This run uses the ASAP7 PDK with modified .lib files. The gates' delay, capacitance and power values were changed, so the results differ from those of the original ASAP7. The other PDK files (.lef, .gds, wire RC) are unchanged.

===== src/rtl/easyaxi_rd_arb.sv =====
// ---------------------------------------------------------------------------
// easyaxi_rd_arb
// Shares one downstream AXI read port between two EASYAXI read masters.
//  - AR channel: round-robin arbitration between eligible masters. A request
//    that is presented but not yet accepted locks the grant until the
//    handshake. The forwarded ID carries the master index in its MSB.
//  - R channel: beats are routed back to a master by the ID tag bit, with no
//    buffering.
//  - Each master has its own outstanding-burst counter. A master that has
//    OST_MAX bursts outstanding is not eligible for a grant.
// Ports:
//  clk, rst_n                   clock, asynchronous active-low reset
//  m0_ar* / m1_ar*              upstream AR channels (valid/ready/payload)
//  m0_r*  / m1_r*               upstream R channels (routed valid, broadcast data)
//  s_ar*                        downstream AR channel, s_arid = {tag, arid}
//  s_r*                         downstream R channel, s_rid = {tag, rid}
// ---------------------------------------------------------------------------
`ifndef AXI_ID_W
`define AXI_ID_W 4
`endif
`ifndef AXI_ADDR_W
`define AXI_ADDR_W 32
`endif
`ifndef AXI_LEN_W
`define AXI_LEN_W 8
`endif
`ifndef AXI_SIZE_W
`define AXI_SIZE_W 3
`endif
`ifndef AXI_BURST_W
`define AXI_BURST_W 2
`endif
`ifndef AXI_DATA_W
`define AXI_DATA_W 32
`endif
`ifndef AXI_RESP_W
`define AXI_RESP_W 2
`endif

module easyaxi_rd_arb #(
   parameter int OST_MAX = 16
) (
   input  logic                      clk,
   input  logic                      rst_n,
   input  logic                      m0_arvalid,
   output logic                      m0_arready,
   input  logic [`AXI_ID_W-1:0]      m0_arid,
   input  logic [`AXI_ADDR_W-1:0]    m0_araddr,
   input  logic [`AXI_LEN_W-1:0]     m0_arlen,
   input  logic [`AXI_SIZE_W-1:0]    m0_arsize,
   input  logic [`AXI_BURST_W-1:0]   m0_arburst,
   input  logic                      m1_arvalid,
   output logic                      m1_arready,
   input  logic [`AXI_ID_W-1:0]      m1_arid,
   input  logic [`AXI_ADDR_W-1:0]    m1_araddr,
   input  logic [`AXI_LEN_W-1:0]     m1_arlen,
   input  logic [`AXI_SIZE_W-1:0]    m1_arsize,
   input  logic [`AXI_BURST_W-1:0]   m1_arburst,
   output logic                      m0_rvalid,
   input  logic                      m0_rready,
   output logic [`AXI_ID_W-1:0]      m0_rid,
   output logic [`AXI_DATA_W-1:0]    m0_rdata,
   output logic [`AXI_RESP_W-1:0]    m0_rresp,
   output logic                      m0_rlast,
   output logic                      m1_rvalid,
   input  logic                      m1_rready,
   output logic [`AXI_ID_W-1:0]      m1_rid,
   output logic [`AXI_DATA_W-1:0]    m1_rdata,
   output logic [`AXI_RESP_W-1:0]    m1_rresp,
   output logic                      m1_rlast,
   output logic                      s_arvalid,
   input  logic                      s_arready,
   output logic [`AXI_ID_W:0]        s_arid,
   output logic [`AXI_ADDR_W-1:0]    s_araddr,
   output logic [`AXI_LEN_W-1:0]     s_arlen,
   output logic [`AXI_SIZE_W-1:0]    s_arsize,
   output logic [`AXI_BURST_W-1:0]   s_arburst,
   input  logic                      s_rvalid,
   output logic                      s_rready,
   input  logic [`AXI_ID_W:0]        s_rid,
   input  logic [`AXI_DATA_W-1:0]    s_rdata,
   input  logic [`AXI_RESP_W-1:0]    s_rresp,
   input  logic                      s_rlast
);

   localparam int CNT_W = $clog2(OST_MAX + 1);
   localparam logic [CNT_W-1:0] CNT_MAX  = CNT_W'(OST_MAX);
   localparam logic [CNT_W-1:0] CNT_ONE  = CNT_W'(1);
   localparam logic [CNT_W-1:0] CNT_ZERO = {CNT_W{1'b0}};

   logic             lock_r;
   logic             grant_r;
   logic             prio_r;
   logic [CNT_W-1:0] ost_cnt0_r;
   logic [CNT_W-1:0] ost_cnt1_r;

   logic m0_elig_s;
   logic m1_elig_s;
   logic win_s;
   logic grant_s;
   logic ar_hs_s;
   logic r_idx_s;
   logic r_done_s;

   // Counter step: +1 on accepted AR, -1 on final beat, both cancel; never below zero.
   function automatic logic [CNT_W-1:0] cnt_next(input logic [CNT_W-1:0] cnt,
                                                 input logic inc,
                                                 input logic dec);
      logic [CNT_W-1:0] res;
      res = cnt;
      case ({inc, dec})
         2'b10:   res = cnt + CNT_ONE;
         2'b01: begin
            if (cnt != CNT_ZERO) res = cnt - CNT_ONE;
            else                 res = cnt;
         end
         default: res = cnt;
      endcase
      return res;
   endfunction

   // AR arbitration, grant selection and payload mux.
   always_comb begin
      m0_elig_s = m0_arvalid & (ost_cnt0_r != CNT_MAX);
      m1_elig_s = m1_arvalid & (ost_cnt1_r != CNT_MAX);
      win_s     = 1'b0;
      if (m0_elig_s & m1_elig_s) win_s = prio_r;
      else if (m1_elig_s)        win_s = 1'b1;
      else                       win_s = 1'b0;
      // A pending, unaccepted request keeps its grant so the payload stays stable.
      grant_s    = lock_r ? grant_r : win_s;
      s_arvalid  = lock_r | m0_elig_s | m1_elig_s;
      ar_hs_s    = s_arvalid & s_arready;
      m0_arready = ar_hs_s & (grant_s == 1'b0);
      m1_arready = ar_hs_s & (grant_s == 1'b1);
      s_arid     = {grant_s, (grant_s ? m1_arid : m0_arid)};
      s_araddr   = grant_s ? m1_araddr  : m0_araddr;
      s_arlen    = grant_s ? m1_arlen   : m0_arlen;
      s_arsize   = grant_s ? m1_arsize  : m0_arsize;
      s_arburst  = grant_s ? m1_arburst : m0_arburst;
   end

   // R routing by the ID tag bit; data fields are broadcast to both masters.
   always_comb begin
      r_idx_s   = s_rid[`AXI_ID_W];
      m0_rvalid = s_rvalid & (r_idx_s == 1'b0);
      m1_rvalid = s_rvalid & (r_idx_s == 1'b1);
      s_rready  = r_idx_s ? m1_rready : m0_rready;
      r_done_s  = s_rvalid & s_rready & s_rlast;
      m0_rid    = s_rid[`AXI_ID_W-1:0];
      m1_rid    = s_rid[`AXI_ID_W-1:0];
      m0_rdata  = s_rdata;
      m1_rdata  = s_rdata;
      m0_rresp  = s_rresp;
      m1_rresp  = s_rresp;
      m0_rlast  = s_rlast;
      m1_rlast  = s_rlast;
   end

   // Lock, round-robin priority and outstanding counters.
   always_ff @(posedge clk or negedge rst_n) begin
      if (!rst_n) begin
         lock_r     <= 1'b0;
         grant_r    <= 1'b0;
         prio_r     <= 1'b0;
         ost_cnt0_r <= CNT_ZERO;
         ost_cnt1_r <= CNT_ZERO;
      end else begin
         if (ar_hs_s) begin
            lock_r <= 1'b0;
            prio_r <= ~grant_s;
         end else if (s_arvalid) begin
            lock_r  <= 1'b1;
            grant_r <= grant_s;
         end else begin
            lock_r <= lock_r;
         end
         ost_cnt0_r <= cnt_next(ost_cnt0_r, ar_hs_s & ~grant_s, r_done_s & ~r_idx_s);
         ost_cnt1_r <= cnt_next(ost_cnt1_r, ar_hs_s &  grant_s, r_done_s &  r_idx_s);
      end
   end

endmodule


===== config.mk =====
export PLATFORM = asap7
export DESIGN_NAME = easyaxi_rd_arb
export DESIGN_NICKNAME = d
export VERILOG_FILES = /design/src/rtl/easyaxi_rd_arb.sv
export SDC_FILE = /design/constraint.sdc
export NUM_CORES = 1
export LEC_CHECK = 0
export ABC_AREA = 0
export BUFFER_PORTS_ARGS = -buffer_cell BUFx2_ASAP7_75t_R
export CORE_MARGIN = 1
export CORE_UTILIZATION = 38
export CORNER = TC
export DETAILED_ROUTE_END_ITERATION = 10
export GPL_ROUTABILITY_DRIVEN = 0
export MAX_ROUTING_LAYER = M5
export PLACE_DENSITY = 0.95
export REMOVE_ABC_BUFFERS = 1
export SLEW_MARGIN = 20
export SYNTH_ARGS = -nofsm -noshare
export SYNTH_HDL_FRONTEND = slang
export SYNTH_SLANG_ARGS = --single-unit
export TC_NLDM_LIB_FILES = /design/modified/asap7sc7p5t_AO_RVT_TT_nldm_211120.lib /design/modified/asap7sc7p5t_INVBUF_RVT_TT_nldm_220122.lib /design/modified/asap7sc7p5t_OA_RVT_TT_nldm_211120.lib /design/modified/asap7sc7p5t_SIMPLE_RVT_TT_nldm_211120.lib /design/modified/asap7sc7p5t_SEQ_RVT_TT_nldm_220123.lib
export TNS_END_PERCENT = 10

===== constraint.sdc =====
# times in ps, capacitances in fF
create_clock -name clk -period 1090 [get_ports clk]
set_input_delay 163.5 -clock clk [delete_from_list [all_inputs] [get_ports clk]]
set_output_delay 163.5 -clock clk [all_outputs]
set_load 2 [all_outputs]

===== asap7_excerpts/config.mk =====
# From asap7/config.mk (excerpt)
# A value set with ?= is a default, which the design's own settings replace.
export DONT_USE_CELLS          = *x1p*_ASAP7* *xp*_ASAP7*
export DONT_USE_CELLS          += SDF* ICG*
export IO_PLACER_H             ?= M4
export IO_PLACER_V             ?= M5
export PLACE_DENSITY ?= 0.60
export MIN_ROUTING_LAYER       ?= M2
export MIN_CLK_ROUTING_LAYER   ?= M4
export MAX_ROUTING_LAYER       ?= M7

===== asap7_excerpts/tech.lef =====
# From asap7/lef/asap7_tech_1x_201209.lef (excerpt)
LAYER M2
  TYPE ROUTING ;
  DIRECTION HORIZONTAL ;
  WIDTH 0.018 ;
  PITCH 0.045 0.036 ;
END M2
LAYER M3
  TYPE ROUTING ;
  DIRECTION VERTICAL ;
  PITCH 0.036 ;
  WIDTH 0.018 ;
END M3
LAYER M4
  TYPE ROUTING ;
  DIRECTION HORIZONTAL ;
  PITCH 0.048 ;
  WIDTH 0.024 ;
END M4
LAYER M5
  TYPE ROUTING ;
  DIRECTION VERTICAL ;
  PITCH 0.048 ;
  WIDTH 0.024 ;
END M5
LAYER M6
  TYPE ROUTING ;
  DIRECTION HORIZONTAL ;
  PITCH 0.064 ;
  WIDTH 0.032 ;
END M6
LAYER M7
  TYPE ROUTING ;
  DIRECTION VERTICAL ;
  PITCH 0.064 ;
  WIDTH 0.032 ;
  TYPE ROUTING ;
  DIRECTION VERTICAL ;
END M7
# From asap7/lef/asap7sc7p5t_28_R_1x_220121a.lef (excerpt)
SITE asap7sc7p5t
  CLASS CORE ;
  SIZE 0.054 BY 0.270 ;
END asap7sc7p5t

===== asap7_excerpts/setRC.tcl =====
# From asap7/setRC.tcl (excerpt)
# kohm/um and fF/um, for estimates until the routed wires are extracted.
set_layer_rc -layer M2 -resistance 4.62311E-02 -capacitance 1.84542E-01
set_layer_rc -layer M3 -resistance 3.63251E-02 -capacitance 1.53955E-01
set_layer_rc -layer M4 -resistance 2.03083E-02 -capacitance 1.89434E-01
set_layer_rc -layer M5 -resistance 1.93005E-02 -capacitance 1.71593E-01
set_layer_rc -layer M6 -resistance 1.18619E-02 -capacitance 1.76146E-01
set_layer_rc -layer M7 -resistance 1.25311E-02 -capacitance 1.47030E-01
set_wire_rc -signal -resistance 3.23151E-02 -capacitance 1.73323E-01
set_wire_rc -clock -resistance 5.13971E-02 -capacitance 1.44549E-01

===== asap7_excerpts/modified/cells.lib =====
/* Modified .lib (not the original ASAP7 values) */
/* An excerpt, not the whole library; the values are the modified ones that the flow read. Cells:
   for some kinds of gate, the type with the most total area after synthesis of the first run. Some
   cells of the worst setup path after synthesis of the first run are included. Some of that path's
   arcs have their delay table, with only the index points near the path's slews and loads. Where
   several tables fit an arc's edges, the slowest sets its delay; tables that set no delay on this
   path are left out. The other tables are samples, cut to their first index points. Units and
   nominal conditions, the same in each file, are given once. Everything else is left out. */
/* /design/modified/asap7sc7p5t_AO_RVT_TT_nldm_211120.lib (modified) */
library (asap7sc7p5t_AO_RVT_TT_nldm_211120) {
  delay_model : table_lookup;
  capacitive_load_unit (1,ff);
  leakage_power_unit : "1pW";
  time_unit : "1ps";
  voltage_unit : "1V";
  nom_voltage : 0.7;
  lu_table_template (delay_template_7x7_x1) {
    variable_1 : input_net_transition;
    variable_2 : total_output_net_capacitance;
  }
  cell (AO21x1_ASAP7_75t_R) {
    area : 0.08748;
    leakage_power () {
      value : 104.346;
    }
    pin (Y) {
      direction : output;
      function : "(A1 * A2) + (B)";
    }
    pin (A1) {
      direction : input;
      capacitance : 0.650549;
    }
    pin (A2) {
      direction : input;
      capacitance : 0.666923;
    }
    pin (B) {
      direction : input;
      capacitance : 0.667762;
    }
  }
  cell (AOI21x1_ASAP7_75t_R) {
    area : 0.11664;
    pin (Y) {
      direction : output;
      function : "(!A1 * !B) + (!A2 * !B)";
      timing () {
        related_pin : "B";
        timing_sense : negative_unate;
        timing_type : combinational;
        when : "(A1 * !A2)";
        cell_fall (delay_template_7x7_x1) {
          index_1 ("20, 40, 80");
          index_2 ("0.72, 1.44");
          values ( \
            "14.1831, 17.4492", \
            "18.5965, 23.1858", \
            "24.6174, 30.8738" \
          );
        }
      }
    }
    pin (A1) {
      direction : input;
      capacitance : 1.30165;
    }
    pin (A2) {
      direction : input;
      capacitance : 1.12705;
    }
    pin (B) {
      direction : input;
      capacitance : 1.32721;
    }
  }
}
/* /design/modified/asap7sc7p5t_INVBUF_RVT_TT_nldm_220122.lib (modified) */
library (asap7sc7p5t_INVBUF_RVT_TT_nldm_211120) {
  lu_table_template (delay_template_7x7_x1) {
    variable_1 : input_net_transition;
    variable_2 : total_output_net_capacitance;
  }
  power_lut_template (power_template_7x7_x1) {
    variable_1 : input_transition_time;
    variable_2 : total_output_net_capacitance;
  }
  cell (BUFx2_ASAP7_75t_R) {
    area : 0.0729;
    leakage_power () {
      value : 65.4845;
    }
    pin (Y) {
      direction : output;
      function : "A";
      internal_power () {
        related_pin : "A";
        rise_power (power_template_7x7_x1) {
          index_1 ("5, 10");
          index_2 ("1.44, 2.88");
          values ( \
            "0.139034, 0.145683", \
            "0.136118, 0.142215" \
          );
        }
      }
    }
    pin (A) {
      direction : input;
      capacitance : 0.646478;
    }
  }
  cell (BUFx3_ASAP7_75t_R) {
    area : 0.08748;
    pin (Y) {
      direction : output;
      function : "A";
      timing () {
        related_pin : "A";
        timing_sense : positive_unate;
        timing_type : combinational;
        cell_fall (delay_template_7x7_x1) {
          index_1 ("5, 10, 20, 40");
          index_2 ("2.88, 5.76, 11.52");
          values ( \
            "18.3007, 21.9466, 28.3971", \
            "19.9494, 23.5939, 30.0663", \
            "23.5093, 27.1336, 33.4418", \
            "29.6409, 33.3854, 39.8818" \
          );
        }
      }
    }
    pin (A) {
      direction : input;
      capacitance : 0.761804;
    }
  }
  cell (INVx1_ASAP7_75t_R) {
    area : 0.04374;
    leakage_power () {
      value : 27.1142;
    }
    pin (Y) {
      direction : output;
      function : "!A";
      timing () {
        related_pin : "A";
        timing_sense : negative_unate;
        timing_type : combinational;
        cell_rise (delay_template_7x7_x1) {
          index_1 ("5, 10, 20");
          index_2 ("0.72, 1.44");
          values ( \
            "9.53187, 13.5809", \
            "12.0051, 16.0299", \
            "15.9986, 21.0707" \
          );
        }
      }
    }
    pin (A) {
      direction : input;
      capacitance : 0.650924;
    }
  }
}
/* /design/modified/asap7sc7p5t_OA_RVT_TT_nldm_211120.lib (modified) */
library (asap7sc7p5t_OA_RVT_TT_nldm_211120) {
  lu_table_template (delay_template_7x7_x1) {
    variable_1 : input_net_transition;
    variable_2 : total_output_net_capacitance;
  }
  cell (OA21x2_ASAP7_75t_R) {
    area : 0.10206;
    leakage_power () {
      value : 99.5803;
    }
    pin (Y) {
      direction : output;
      function : "(A1 * B) + (A2 * B)";
      timing () {
        related_pin : "B";
        timing_sense : positive_unate;
        timing_type : combinational;
        when : "(A1 * !A2)";
        cell_fall (delay_template_7x7_x1) {
          index_1 ("10, 20");
          index_2 ("1.44, 2.88");
          values ( \
            "24.5102, 28.4205", \
            "29.2228, 33.133" \
          );
        }
      }
    }
    pin (A1) {
      direction : input;
      capacitance : 0.582418;
    }
    pin (A2) {
      direction : input;
      capacitance : 0.614136;
    }
    pin (B) {
      direction : input;
      capacitance : 0.601287;
    }
  }
}
/* /design/modified/asap7sc7p5t_SIMPLE_RVT_TT_nldm_211120.lib (modified) */
library (asap7sc7p5t_SIMPLE_RVT_TT_nldm_211120) {
  lu_table_template (delay_template_7x7_x1) {
    variable_1 : input_net_transition;
    variable_2 : total_output_net_capacitance;
  }
  power_lut_template (power_template_7x7_x1) {
    variable_1 : input_transition_time;
    variable_2 : total_output_net_capacitance;
  }
  cell (AND2x2_ASAP7_75t_R) {
    area : 0.08748;
    leakage_power () {
      value : 127.318;
    }
    pin (Y) {
      direction : output;
      function : "(A * B)";
      timing () {
        related_pin : "B";
        timing_sense : positive_unate;
        timing_type : combinational;
        cell_fall (delay_template_7x7_x1) {
          index_1 ("20, 40");
          index_2 ("1.44, 2.88");
          values ( \
            "30.7093, 34.6045", \
            "38.8491, 42.8794" \
          );
        }
      }
      internal_power () {
        related_pin : "B";
        rise_power (power_template_7x7_x1) {
          index_1 ("5, 10, 20");
          index_2 ("1.44, 2.88");
          values ( \
            "0.194358, 0.203157", \
            "0.190604, 0.199306", \
            "0.183842, 0.188892" \
          );
        }
      }
    }
    pin (A) {
      direction : input;
      capacitance : 0.68149;
    }
    pin (B) {
      direction : input;
      capacitance : 0.742114;
    }
  }
  cell (FAx1_ASAP7_75t_R) {
    area : 0.20412;
    leakage_power () {
      value : 224.92;
    }
    pin (CON) {
      direction : output;
      function : "(!A * !B) + (!A * !CI) + (!B * !CI)";
      timing () {
        related_pin : "A";
        timing_sense : negative_unate;
        timing_type : combinational;
        cell_rise (delay_template_7x7_x1) {
          index_1 ("5, 10, 20");
          index_2 ("0.72, 1.44");
          values ( \
            "19.0407, 24.6262", \
            "20.6267, 26.2656", \
            "23.4647, 29.0965" \
          );
        }
      }
    }
    pin (SN) {
      direction : output;
      function : "(A * B * !CI) + (A * !B * CI) + (!A * B * CI) + (!A * !B * !CI)";
    }
    pin (A) {
      direction : input;
      capacitance : 2.08273;
    }
    pin (B) {
      direction : input;
      capacitance : 2.27625;
    }
    pin (CI) {
      direction : input;
      capacitance : 1.70368;
    }
  }
  cell (NAND2x1_ASAP7_75t_R) {
    area : 0.08748;
    leakage_power () {
      value : 91.2355;
    }
    pin (Y) {
      direction : output;
      function : "(!A) + (!B)";
      timing () {
        related_pin : "B";
        timing_sense : negative_unate;
        timing_type : combinational;
        cell_rise (delay_template_7x7_x1) {
          index_1 ("5, 10");
          index_2 ("0.72, 1.44");
          values ( \
            "6.98777, 9.53056", \
            "8.43446, 10.9299" \
          );
        }
      }
    }
    pin (A) {
      direction : input;
      capacitance : 1.32685;
    }
    pin (B) {
      direction : input;
      capacitance : 1.32704;
    }
  }
  cell (NOR2x1_ASAP7_75t_R) {
    area : 0.08748;
    leakage_power () {
      value : 41.852;
    }
    pin (Y) {
      direction : output;
      function : "(!A * !B)";
      timing () {
        related_pin : "A";
        timing_sense : negative_unate;
        timing_type : combinational;
        cell_rise (delay_template_7x7_x1) {
          index_1 ("5, 10");
          index_2 ("0.72, 1.44, 2.88");
          values ( \
            "11.5852, 15.0874, 21.9867", \
            "13.4621, 16.9919, 23.9271" \
          );
        }
      }
    }
    pin (A) {
      direction : input;
      capacitance : 1.00136;
    }
    pin (B) {
      direction : input;
      capacitance : 1.01718;
    }
  }
  cell (OR4x1_ASAP7_75t_R) {
    area : 0.10206;
    leakage_power () {
      value : 44.4134;
    }
    pin (Y) {
      direction : output;
      function : "(A) + (B) + (C) + (D)";
      timing () {
        related_pin : "D";
        timing_sense : positive_unate;
        timing_type : combinational;
        cell_fall (delay_template_7x7_x1) {
          index_1 ("10, 20, 40");
          index_2 ("0.72, 1.44, 2.88");
          values ( \
            "53.889, 59.6922, 69.1272", \
            "56.5551, 62.3882, 71.8222", \
            "61.4345, 67.2506, 76.6368" \
          );
        }
      }
    }
    pin (A) {
      direction : input;
      capacitance : 0.733295;
    }
    pin (B) {
      direction : input;
      capacitance : 0.678782;
    }
    pin (C) {
      direction : input;
      capacitance : 0.673766;
    }
    pin (D) {
      direction : input;
      capacitance : 0.697695;
    }
  }
  cell (TIEHIx1_ASAP7_75t_R) {
    area : 0.04374;
    leakage_power () {
      value : 0.517331;
    }
    pin (H) {
      direction : output;
      function : "1";
    }
  }
  cell (XNOR2x2_ASAP7_75t_R) {
    area : 0.16038;
    leakage_power () {
      value : 163.211;
    }
    pin (Y) {
      direction : output;
      function : "(A * B) + (!A * !B)";
      timing () {
        related_pin : "A";
        timing_sense : positive_unate;
        timing_type : combinational;
        when : "B";
        cell_rise (delay_template_7x7_x1) {
          index_1 ("5, 10");
          index_2 ("1.44, 2.88");
          values ( \
            "20.78, 24.287", \
            "21.8756, 25.3821" \
          );
        }
      }
    }
    pin (A) {
      direction : input;
      capacitance : 1.29363;
    }
    pin (B) {
      direction : input;
      capacitance : 1.25066;
    }
  }
}
/* /design/modified/asap7sc7p5t_SEQ_RVT_TT_nldm_220123.lib (modified) */
library (asap7sc7p5t_SEQ_RVT_TT_nldm_220123) {
  lu_table_template (delay_template_7x7) {
    variable_1 : input_net_transition;
    variable_2 : total_output_net_capacitance;
  }
  power_lut_template (passive_power_template_7x1) {
    variable_1 : input_transition_time;
  }
  cell (DFFASRHQNx1_ASAP7_75t_R) {
    area : 0.37908;
    leakage_power () {
      value : 167.362;
    }
    pin (QN) {
      direction : output;
      function : "IQN";
      timing () {
        related_pin : "CLK";
        timing_sense : non_unate;
        timing_type : rising_edge;
        cell_rise (delay_template_7x7) {
          index_1 ("5, 10, 20");
          index_2 ("0.72, 1.44");
          values ( \
            "62.5689, 68.8966", \
            "64.6731, 70.9986", \
            "68.7666, 75.1133" \
          );
        }
      }
    }
    pin (CLK) {
      direction : input;
      capacitance : 0.444383;
      internal_power () {
        when : "(!D * !RESETN * !SETN * !QN)";
        rise_power (passive_power_template_7x1) {
          index_1 ("5, 10");
          values ( \
            "0.170889, 0.169029" \
          );
        }
      }
    }
    pin (D) {
      direction : input;
      capacitance : 0.539212;
    }
    pin (RESETN) {
      direction : input;
      capacitance : 0.710198;
    }
    pin (SETN) {
      direction : input;
      capacitance : 1.03627;
    }
    ff (IQN,IQNN) {
      clear : "!SETN";
      clocked_on : "CLK";
      next_state : "!D";
      preset : "!RESETN";
    }
  }
}

The following results are with the modified .lib, not the original.
[Use of the excerpt's cells after synthesis of the first run]
Instances and area
  BUFx2: number 79, total area 5.759 um^2
  DFFASRHQNx1: number 13, total area 4.928 um^2
  AND2x2: number 56, total area 4.899 um^2
  AO21x1: number 54, total area 4.724 um^2
  BUFx3: number 11, total area 0.962 um^2
  INVx1: number 19, total area 0.831 um^2
  FAx1: number 4, total area 0.816 um^2
  XNOR2x2: number 5, total area 0.802 um^2
  OA21x2: number 7, total area 0.714 um^2
  AOI21x1: number 6, total area 0.700 um^2
  NOR2x1: number 7, total area 0.612 um^2
  NAND2x1: number 6, total area 0.525 um^2
  OR4x1: number 3, total area 0.306 um^2
  TIEHIx1: number 1, total area 0.044 um^2
  other types (15): number 22, total area 2.581 um^2
  total: number 293, total area 29.204 um^2

[Slew, load and delay along the worst setup path after synthesis of the first run]
Ideal clock, no wire load.
Start of the path
  path kind: input -> output
  arrival at the input port: 163.5 ps
Arcs
  NAND2x1: timing arc B -> Y, transitions fall -> rise, slew at the input 0.0 ps, load capacitance 1.33 fF, arc delay 7.7 ps, arrival at the output 171.2 ps
  AOI21x1: timing arc B -> Y, transitions rise -> fall, slew at the input 22.6 ps, load capacitance 1.25 fF, arc delay 17.3 ps, arrival at the output 188.5 ps
  OR4x1: timing arc D -> Y, transitions fall -> fall, slew at the input 27.2 ps, load capacitance 0.59 fF, arc delay 57.3 ps, arrival at the output 245.8 ps
  OA21x2: timing arc B -> Y, transitions fall -> fall, slew at the input 19.3 ps, load capacitance 0.76 fF, arc delay 27.0 ps, arrival at the output 272.8 ps
  BUFx3: timing arc A -> Y, transitions fall -> fall, slew at the input 13.0 ps, load capacitance 5.66 fF, arc delay 24.5 ps, arrival at the output 297.4 ps
  BUFx3: timing arc A -> Y, transitions fall -> fall, slew at the input 16.8 ps, load capacitance 7.98 fF, arc delay 28.4 ps, arrival at the output 325.8 ps
  AND2x2: timing arc B -> Y, transitions fall -> fall, slew at the input 21.7 ps, load capacitance 0.67 fF, arc delay 29.3 ps, arrival at the output 355.1 ps
  AO21x1: timing arc B -> Y, transitions fall -> fall, slew at the input 9.5 ps, load capacitance 2.00 fF, arc delay 35.4 ps, arrival at the output 390.5 ps
End of the path
  arrival: 390.5 ps
  required time: 926.5 ps
  setup slack: 536.0 ps

The following results are with the modified .lib, not the original.
==> flow_summary.ini, run 1 <==
[drt]
vias = 2890
wl_per_cell_um = 2.60
drt_pre_antenna_iters = 3
wirelength_um = 1170
drt_iter0_drc = 80
drc_errors = 0
vias_per_cell = 6.45
drtAntennaViolNets = 0

[sta]
finalMaxSlewViolations = 0
relSlewSlack = 0.364
period_needed_ps = 776
finalHoldViolCount = 0
setup_viol = 0
worst_pin_slew_ps = 204
finClkSkew_ps = 2.57
period_share = 0.712
hold_ws_ps = 83.9
fmax_ghz = 1.29
rsz0062_at_grt = no
final.setup.tns_ps = 0

[clock_network]
clkSinkCount = 13
cts-htree-levels = 1
numCtsBuffers = 3
cts.repair.resized = 0
cts_tree = built
clk_latency_ps = 41
root_buffer = BUFx2
ctsHoldBuffers = 0
clk_pin_slew_ps = 23
cts.path.max_buffers = 2
cts_setup_buffers = 0

[synthesis]
syn-cell-area_um2 = 29.2
synth-compound-area-share = 0.243
synth-simple-area-share = 0.255
ys.flop_type = DFFASRHQNx1
seq_area_frac_synth = 0.169
syn_avg_cell_area_um2 = 0.0997
yosysWarnings = 1
synth_cells = 293
async_reset_ff_frac = 1.00
synth_xor_area_frac = 0.0334
synth_fa_ha_area_frac = 0.0280
ys_seq_elements = 13
ys_types = 29
synth_comb_area_leader = buffers and inverters

[setup_path]
cp_max_fo = 51
crit_chain = AND4x1, AND2x2, OR4x1, OA21x2, BUFx3, INVx3, AO21x1, BUFx2
crit_family = buffers and inverters
worstSetupEndpointType = output port
critPathMaxStageDelay_ps = 130
worst-endpoint-required_ps = 927
rr_startpoint = ost_cnt1_r[2]
crit_path_start_kind = register
startpoint = ost_cnt1_r[2]
critical_path_class = register to output port
path_buf_inv = 3
crit_slowest_cell = INVx3
worstPathArrival_ps = 612

[cells_and_area]
final_util = 0.494
diodes = 0
nFillCells = 416
area_growth_pct = 27.2
final_cells = 448
final_layout_size_suffix_gt1_frac = 0.638
nets = 535

[floorplanning]
initial_core_util = 0.389
dieArea_um2 = 116
die-height_um = 10.8
die_w_um = 10.8
coreArea_um2 = 75.1
placementRows = 32
io_pins = 280

[grt]
grtUsageTotal = 0.150
grt.overflow.total = 0
grt_pass1_wl_um = 1600
grt_max_degree = 52
grt_pass1_vias = 2984

[power]
power_density_mw_per_mm2 = 2950
leakage_nw = 18.5
max-vdd-ir-drop_mv = 0.702
total_power_w = 0.000110

[hold_path]
hold_start = ost_cnt1_r[1]
min_path_type = register to register

[placement]
io_buffer_count = 165
dp_hpwl_um = 1020
placed_cells = 444

[run]
cap_violations = 0

[outcome]
status = finished clean
## logic make-up after synthesis
group | Yosys count
buffers and inverters | 113
AND/OR/NAND/NOR | 83
AO/OA/AOI/OAI | 73
flip-flops | 13
XOR/XNOR | 6
adder cells (fa/ha/maj) | 4
other | 1
## metal layers
layer	wire length, µm	part of all wire	global-route usage
M7	0	0	-
M6	0	0	-
M5	219	0.19	0.105
M4	325	0.28	0.166
M3	308	0.26	0.139
M2	312	0.27	0.188
## cell usage in the layout (no fill, tap or decap), types with 2 or more instances in the layout
cell type and instances:
XNOR2x2 5, NOR2x1 7, OA21x2 7, FAx1 4, AOI21x1 6, AND2x2 56, INVx2 2, OR4x1 3
TIEHIx1 13, AOI211x1 2, OR3x1 2, AND4x1 4, AND3x1 2, BUFx2 169, NAND2x1 6, DFFASRHQNx1 13
AO21x1 54, INVx1 19
## state kept, by name (all words and copies together), names as in the netlist
name        cells
ost_cnt0_r      5
ost_cnt1_r      5
grant_r         1
lock_r          1
prio_r          1
## path summary, 6_finish.rpt
path | to | slack, ps | cells past startpoint
worst max-delay path | s_araddr[27] | 314 | 8
worst min-delay path | ost_cnt1_r[1] | 84 | 1
max in group asynchronous | grant_r | 957 | 1
worst min register to register | ost_cnt1_r[1] | 84 | 1
worst max register to register | ost_cnt1_r[3] | 484 | 8
min in group asynchronous | ost_cnt1_r[0] | 113 | 1
## power by group
group          leakage, nW   total [W]  internal (W)  switching (W)
Clock                0.131  0.00000754    0.00000298     0.00000457
Sequential            1.38   0.0000225     0.0000147     0.00000773
Combinational         16.9   0.0000797     0.0000353      0.0000443
Total                 18.5    0.000110     0.0000530      0.0000566
## synthesized netlist by cell type, types with 2 or more instances
cell | instances | share of area
XNOR2x2 | 5 | 0.027
DFFASRHQNx1 | 13 | 0.17
BUFx3 | 11 | 0.033
AND3x1 | 2 | 0.0060
AO21x1 | 54 | 0.16
OR4x1 | 3 | 0.010
OR3x1 | 2 | 0.0060
NOR2x1 | 7 | 0.021
INVx1 | 19 | 0.028
AOI211x1 | 2 | 0.012
AOI21x1 | 6 | 0.024
BUFx2 | 79 | 0.20
AND4x1 | 4 | 0.014
NAND2x1 | 6 | 0.018
AND2x2 | 56 | 0.17
OA21x2 | 7 | 0.024
INVx2 | 2 | 0.0040
FAx1 | 4 | 0.028
## metrics by stage
step	instance area, µm²	worst slack [ps]
after floorplan	22.9	356
after global placement	36.8	347
after detailed placement	36.8	340
after CTS	37.1	326
after global routing	37.1	293
final	37.1	314
## final cells by class
cell class                 instances  area [µm²]  area share
tap                               64        1.87      0.0503
timing repair buffer             166        12.1       0.326
multi-input combinational        166        16.3       0.440
clock buffer                       4       0.292     0.00785
tie                               13       0.569      0.0153
inverter                          22        1.02      0.0275
sequential                        13        4.93       0.133
(Power assumes the default switching activity.)
==> inputs of run 2 (changes only) <==
--- a/config.mk
+++ b/config.mk
@@ -8,12 +8,12 @@
 export ABC_AREA = 0
 export BUFFER_PORTS_ARGS = -buffer_cell BUFx2_ASAP7_75t_R
 export CORE_MARGIN = 1
-export CORE_UTILIZATION = 38
+export CORE_UTILIZATION = 32
 export CORNER = TC
 export DETAILED_ROUTE_END_ITERATION = 10
 export GPL_ROUTABILITY_DRIVEN = 0
 export MAX_ROUTING_LAYER = M5
-export PLACE_DENSITY = 0.95
+export PLACE_DENSITY = 0.9
 export REMOVE_ABC_BUFFERS = 1
 export SLEW_MARGIN = 20
 export SYNTH_ARGS = -nofsm -noshare
==> constraint.sdc (replaced) <==
# times in ps, capacitances in fF
create_clock -name clk -period 690 [get_ports clk]
set_input_delay 103.5 -clock clk [delete_from_list [all_inputs] [get_ports clk]]
set_output_delay 103.5 -clock clk [all_outputs]
set_load 2 [all_outputs]
The following results are with the modified .lib, not the original.
==> run 2 against run 1 <==
  * Clock power rose by 56%
  * Critical path depth down 1
  * Routed wire length increased by 2.3%
  * Critical path type unchanged
  * Global-route usage fell by 1.7 points
  * Die area rose by 15%
  * Sequential power rose by 57%
  * Largest cell class unchanged
  * Via count grew 2.9%
  * Clock-buffer cell count fell by 1
  * Sequential share of layout area decreased by 0.088 points
==> flow_summary.ini, run 2 (synthesis results as in run 1) <==
[outcome]
status = finished clean

[floorplanning]
die-height_um = 11.6
dieArea_um2 = 133
placementRows = 35
initial_core_util = 0.325
io_pins = 280
coreArea_um2 = 89.8
die_w_um = 11.6

[clock_network]
cts_tree = built
numCtsBuffers = 3
clk_latency_ps = 42
cts_setup_buffers = 0
root_buffer = BUFx2
cts-htree-levels = 1
clk_pin_slew_ps = 26
cts.path.max_buffers = 2
clkSinkCount = 13

[sta]
setup_viol = 0
finalHoldViolCount = 0
period_share = 0.964
period_needed_ps = 665
rsz0062_at_grt = no
finalMaxSlewViolations = 0
fmax_ghz = 1.50
final.setup.tns_ps = 0
worst_slack_ps = 24.8
finClkSkew_ps = 3.42
worst_pin_slew_ps = 163
relSlewSlack = 0.492

[power]
leakage_nw = 18.5
max-vdd-ir-drop_mv = 1.01
power_density_mw_per_mm2 = 4640

[setup_path]
crit_slowest_cell = DFFASRHQNx1
worstSetupEndpointType = output port
worst-endpoint-required_ps = 587
crit_chain = AND4x1, AND2x2, OR4x1, OA21x2, INVx5, AO21x1, BUFx2
rr_endpoint = ost_cnt1_r[3]
crit_path_start_kind = register
path_buf_inv = 2
worstPathArrival_ps = 562
rr_startpoint = ost_cnt1_r[2]
reg2reg_slack_ps = 131
critPathMaxStageDelay_ps = 98
worst-path-stages = 7
ff2ff_path_depth = 7
crit_family = compound AO/OA/AOI/OAI gates
cp_max_fo = 51
critical_path_class = register to output port

[cells_and_area]
final_layout_size_suffix_gt1_frac = 0.638
reg_top3 = ost_cnt0_r (5), ost_cnt1_r (5)
nets = 535
final_common_cell = BUFx2
diodes = 0
multi_input_area_um2 = 16.3
nFillCells = 467
register_area_um2 = 4.93
final_cell_mix = BUFx2 (168), AND2x2 (56), AO21x1 (54)
area_growth_pct = 28.0

[drt]
wirelength_um = 1190
wl_m2_um = 330
vias = 2973
drc_errors = 0
vias_per_cell = 6.55
m4_length_um = 318
drt_pre_antenna_iters = 4
drtAntennaViolNets = 0
wl_m3_um = 320
wl_per_cell_um = 2.63
drt_iter0_drc = 57

[grt]
grt_pass1_wl_um = 1690
grtUsageTotal = 0.133
grt.overflow.total = 0
grt_pass1_vias = 3083
grt_max_degree = 52

[placement]
io_buffer_count = 165
dp_hpwl_um = 1020
post-place-ws_ps = 59.1

[run]
cap_violations = 0

[hold_path]
min_path_type = input pin to async pin
## run 2: worst reg2reg max path, stage by stage, from the launching register on
cell         delay [ps]
DFFASRHQNx1          98
AND4x1               67
AND2x2               40
OR4x1                28
OA21x2               85
INVx5               100
AO32x1               96
XNOR2x2              29
## run 2: worst max path at each step
stage,from,endpoint,slack [ps]
2_1_floorplan,ost_cnt1_r[2],s_araddr[0],26
3_3_place_gp,ost_cnt1_r[2],s_arsize[0],63
3_5_place_dp,ost_cnt1_r[2],s_araddr[21],59
4_1_cts,ost_cnt1_r[2],s_araddr[21],6
5_1_grt,ost_cnt1_r[2],s_araddr[21],8
6_report,ost_cnt1_r[2],s_arlen[7],25
## run 2: power breakdown
part	internal, W	switching (W)
clock	0.00000390	0.00000787
combinational	0.0000559	0.0000705
sequential	0.0000233	0.0000120
## run 2: metal layers
layer / vias to the layer above / part of all wire / GRT usage
M1: 1031 / - / -
M2: 1326 / 0.28 / 0.172
M3: 330 / 0.27 / 0.124
M4: 286 / 0.27 / 0.144
M5: 0 / 0.19 / 0.0908
M6: 0 / 0 / -
M7: - / 0 / -
## run 2: what timing repair did
| action | 4_1_cts | 5_1_grt |
|---|---|---|
| resized for setup | 0 | 2 |
| hold buffers | 0 | 0 |
| endpoints found under the hold margin | 0 | 0 |
| endpoints found under the setup margin | 0 | 49 |
## run 2: final cells by class
class,instances,area share
multi-input combinational,166,0.437
sequential,13,0.132
inverter,22,0.0281
tap,70,0.0546
clock buffer,3,0.00585
tie,13,0.0152
clock inverter,1,0.00156
timing repair buffer,166,0.326
## run 2: through the flow
stage | utilization | hold WS (ps) | instance area [µm²] | power (W) | cells
2_1_floorplan | - | 77.7 | 22.9 | 0.000126 | 214
3_3_place_gp | 0.413 | 83.1 | 37.1 | 0.000160 | 450
3_5_place_dp | 0.413 | 83.2 | 37.1 | 0.000163 | 450
4_1_cts | 0.416 | 50.8 | 37.4 | 0.000174 | 454
5_1_grt | 0.416 | 49.7 | 37.4 | 0.000181 | 454
6_report | 0.416 | 50.2 | 37.4 | 0.000173 | 454
==> inputs of run 3 (changes only) <==
--- a/config.mk
+++ b/config.mk
@@ -7,7 +7,7 @@
 export LEC_CHECK = 0
 export ABC_AREA = 0
 export BUFFER_PORTS_ARGS = -buffer_cell BUFx2_ASAP7_75t_R
-export CORE_MARGIN = 1
+export CORE_ASPECT_RATIO = 1.75
 export CORE_UTILIZATION = 32
 export CORNER = TC
 export DETAILED_ROUTE_END_ITERATION = 10
==> constraint.sdc (replaced) <==
# times in ps, capacitances in fF
create_clock -name clk -period 576 [get_ports clk]
set_input_delay 86.4 -clock clk [delete_from_list [all_inputs] [get_ports clk]]
set_output_delay 86.4 -clock clk [all_outputs]
set_load 2 [all_outputs]
The following results are with the modified .lib, not the original.
==> run 3 against run 2 <==
  * Power rose by 26%
  * Cell count rose by 5.9%
  * First-iteration DRC count rose by 40%
  * Clock power rose by 50%
  * Worst setup slack got worse by 23 ps
  * Die area rose by 1.1%
  * Worst hold slack got worse by 20 ps
  * Combinational power rose by 27%
  * Utilization rose by 1.7 points
  * Global-route usage rose by 0.44 points
  * Non-clock buffer count rose by 5
  * Critical path depth rose by 1
  * Critical endpoint is now s_arburst[0]
  * Largest power group unchanged
==> flow_summary.ini, run 3 (synthesis results as in run 1) <==
[sta]
finalHoldViolCount = 0
period_needed_ps = 575
finClkSkew_ps = 2.44
fmax_ghz = 1.74
finalMaxSlewViolations = 0
hold_ws_ps = 30.0
relSlewSlack = 0.637
setup_viol = 0
period_share = 0.998
worst_pin_slew_ps = 116

[hold_path]
min_path_type = input pin to async pin

[drt]
drt_pre_antenna_iters = 6
wl_per_cell_um = 2.59
drt_iter0_drc = 80
drc_errors = 0
vias = 2907
wirelength_um = 1240
drtAntennaViolNets = 0
vias_per_cell = 6.04

[grt]
grt.overflow.total = 0
grt_pass1_vias = 2806
grtUsageTotal = 0.138
grt_max_degree = 51
grt_pass1_wl_um = 1730

[floorplanning]
initial_core_util = 0.327
placementRows = 46
die_w_um = 9.22
die-height_um = 14.6
io_pins = 280
coreArea_um2 = 89.2
dieArea_um2 = 135

[placement]
io_buffer_count = 165
dp_hpwl_um = 1100
placed_cells = 474
place_area_um2 = 38.0

[setup_path]
critical_path_class = register to output port
worstPathArrival_ps = 488
crit_path_start_kind = register
ff2ff_path_depth = 11
reg2reg_slack_ps = 35
cp_max_fo = 50
worst-endpoint-required_ps = 490
rr_endpoint = ost_cnt0_r[3]
rr_startpoint = ost_cnt0_r[0]
worstSetupEndpointType = output port

[clock_network]
root_buffer = BUFx4
clk_latency_ps = 48
cts_tree = built
numCtsBuffers = 3
clkSinkCount = 13
clk_pin_slew_ps = 17
ctsHoldBuffers = 0
cts.path.max_buffers = 2
cts-htree-levels = 1

[cells_and_area]
final_util = 0.433
final_layout_size_suffix_gt1_frac = 0.643
final_cell_mix = BUFx2 (166), AND2x2 (55), AO21x1 (54)
reg_top3 = ost_cnt0_r (5), ost_cnt1_r (5)
area_growth_pct = 32.4
final_area_um2 = 38.7
diodes = 0
nets = 540
final_common_cell = BUFx2
final_cells = 481

[power]
pwr-share-seq = 0.186
leakage_nw = 19.0
p_switching_w = 0.000110
max-vdd-ir-drop_mv = 1.07
internal_power_w = 0.000108
combPwrFrac = 0.733
p_clk_frac = 0.081
power_density_mw_per_mm2 = 5650
swShare = 0.506

[outcome]
status = finished clean

[run]
cap_violations = 0
-- run 3: changes by cell type in the layout (fill, tap and decap cells not counted), sizes merged --
cell,previous run,this run
BUF,169,175
INV,23,22
-- run 3: how the worst max path moves through the flow --
stage / start / end / slack [ps] / depth (start not counted)
floorplan: ost_cnt1_r[2] / s_araddr[0] / -71 / 6
global route: ost_cnt0_r[0] / s_araddr[5] / -2 / 8
CTS: ost_cnt1_r[2] / s_araddr[20] / 20 / 8
detailed placement: ost_cnt1_r[2] / ost_cnt0_r[3] / 28 / 11
finish: ost_cnt0_r[0] / s_arburst[0] / 1 / 8
global placement: ost_cnt1_r[2] / ost_cnt0_r[3] / 47 / 11
-- run 3: metrics by stage --
| step | TNS (ps) | setup slack (ps) | power [W] |
|---|---|---|---|
| floorplan | -3540 | -71.2 | 0.000151 |
| global placement | 0 | 46.7 | 0.000193 |
| detailed placement | 0 | 27.7 | 0.000197 |
| CTS | 0 | 20.4 | 0.000215 |
| global route | -7.06 | -2.09 | 0.000228 |
| finish | 0 | 1.36 | 0.000218 |
-- run 3: routing by layer --
layer	vias up	track usage	wire length, µm
M4	231	0.130	318
M1	1042	-	-
M3	349	0.156	396
M5	0	0.102	229
M7	-	-	0
M6	0	-	0
M2	1285	0.153	299
-- run 3: layout make-up --
| type | instances | area (µm²) |
|---|---|---|
| Inverter | 22 | 1.02 |
| Clock buffer | 4 | 0.379 |
| Multi-Input combinational cell | 166 | 16.4 |
| Fill cell | 481 | 50.5 |
| Sequential cell | 13 | 4.93 |
| Timing Repair Buffer | 171 | 12.7 |
| Tap cell | 92 | 2.68 |
| Tie cell | 13 | 0.569 |
-- run 3: power by group through the flow --
| stage | Sequential (W) | Clock, W | Combinational [W] |
|---|---|---|---|
| floorplan | 0.0000409 | 0 | 0.000110 |
| global placement | 0.0000422 | 0 | 0.000151 |
| detailed placement | 0.0000432 | 0 | 0.000154 |
| CTS | 0.0000427 | 0.0000179 | 0.000154 |
| global route | 0.0000415 | 0.0000189 | 0.000167 |
| finish | 0.0000406 | 0.0000177 | 0.000160 |
-- run 3: critical path, cell delays in order, from the launching register on --
cell and delay (ps):
DFFASRHQNx1 89, AND4x2 63, AOI21x1 22, OR4x1 60
OA21x2 35, BUFx6f 31, AND2x2 54, AO21x1 32
BUFx2 23
-- run 3: repair_timing --
action	4_1_cts	5_1_grt
gates resized for setup	0	1
setup buffers	0	3
endpoints found under the setup margin	0	24
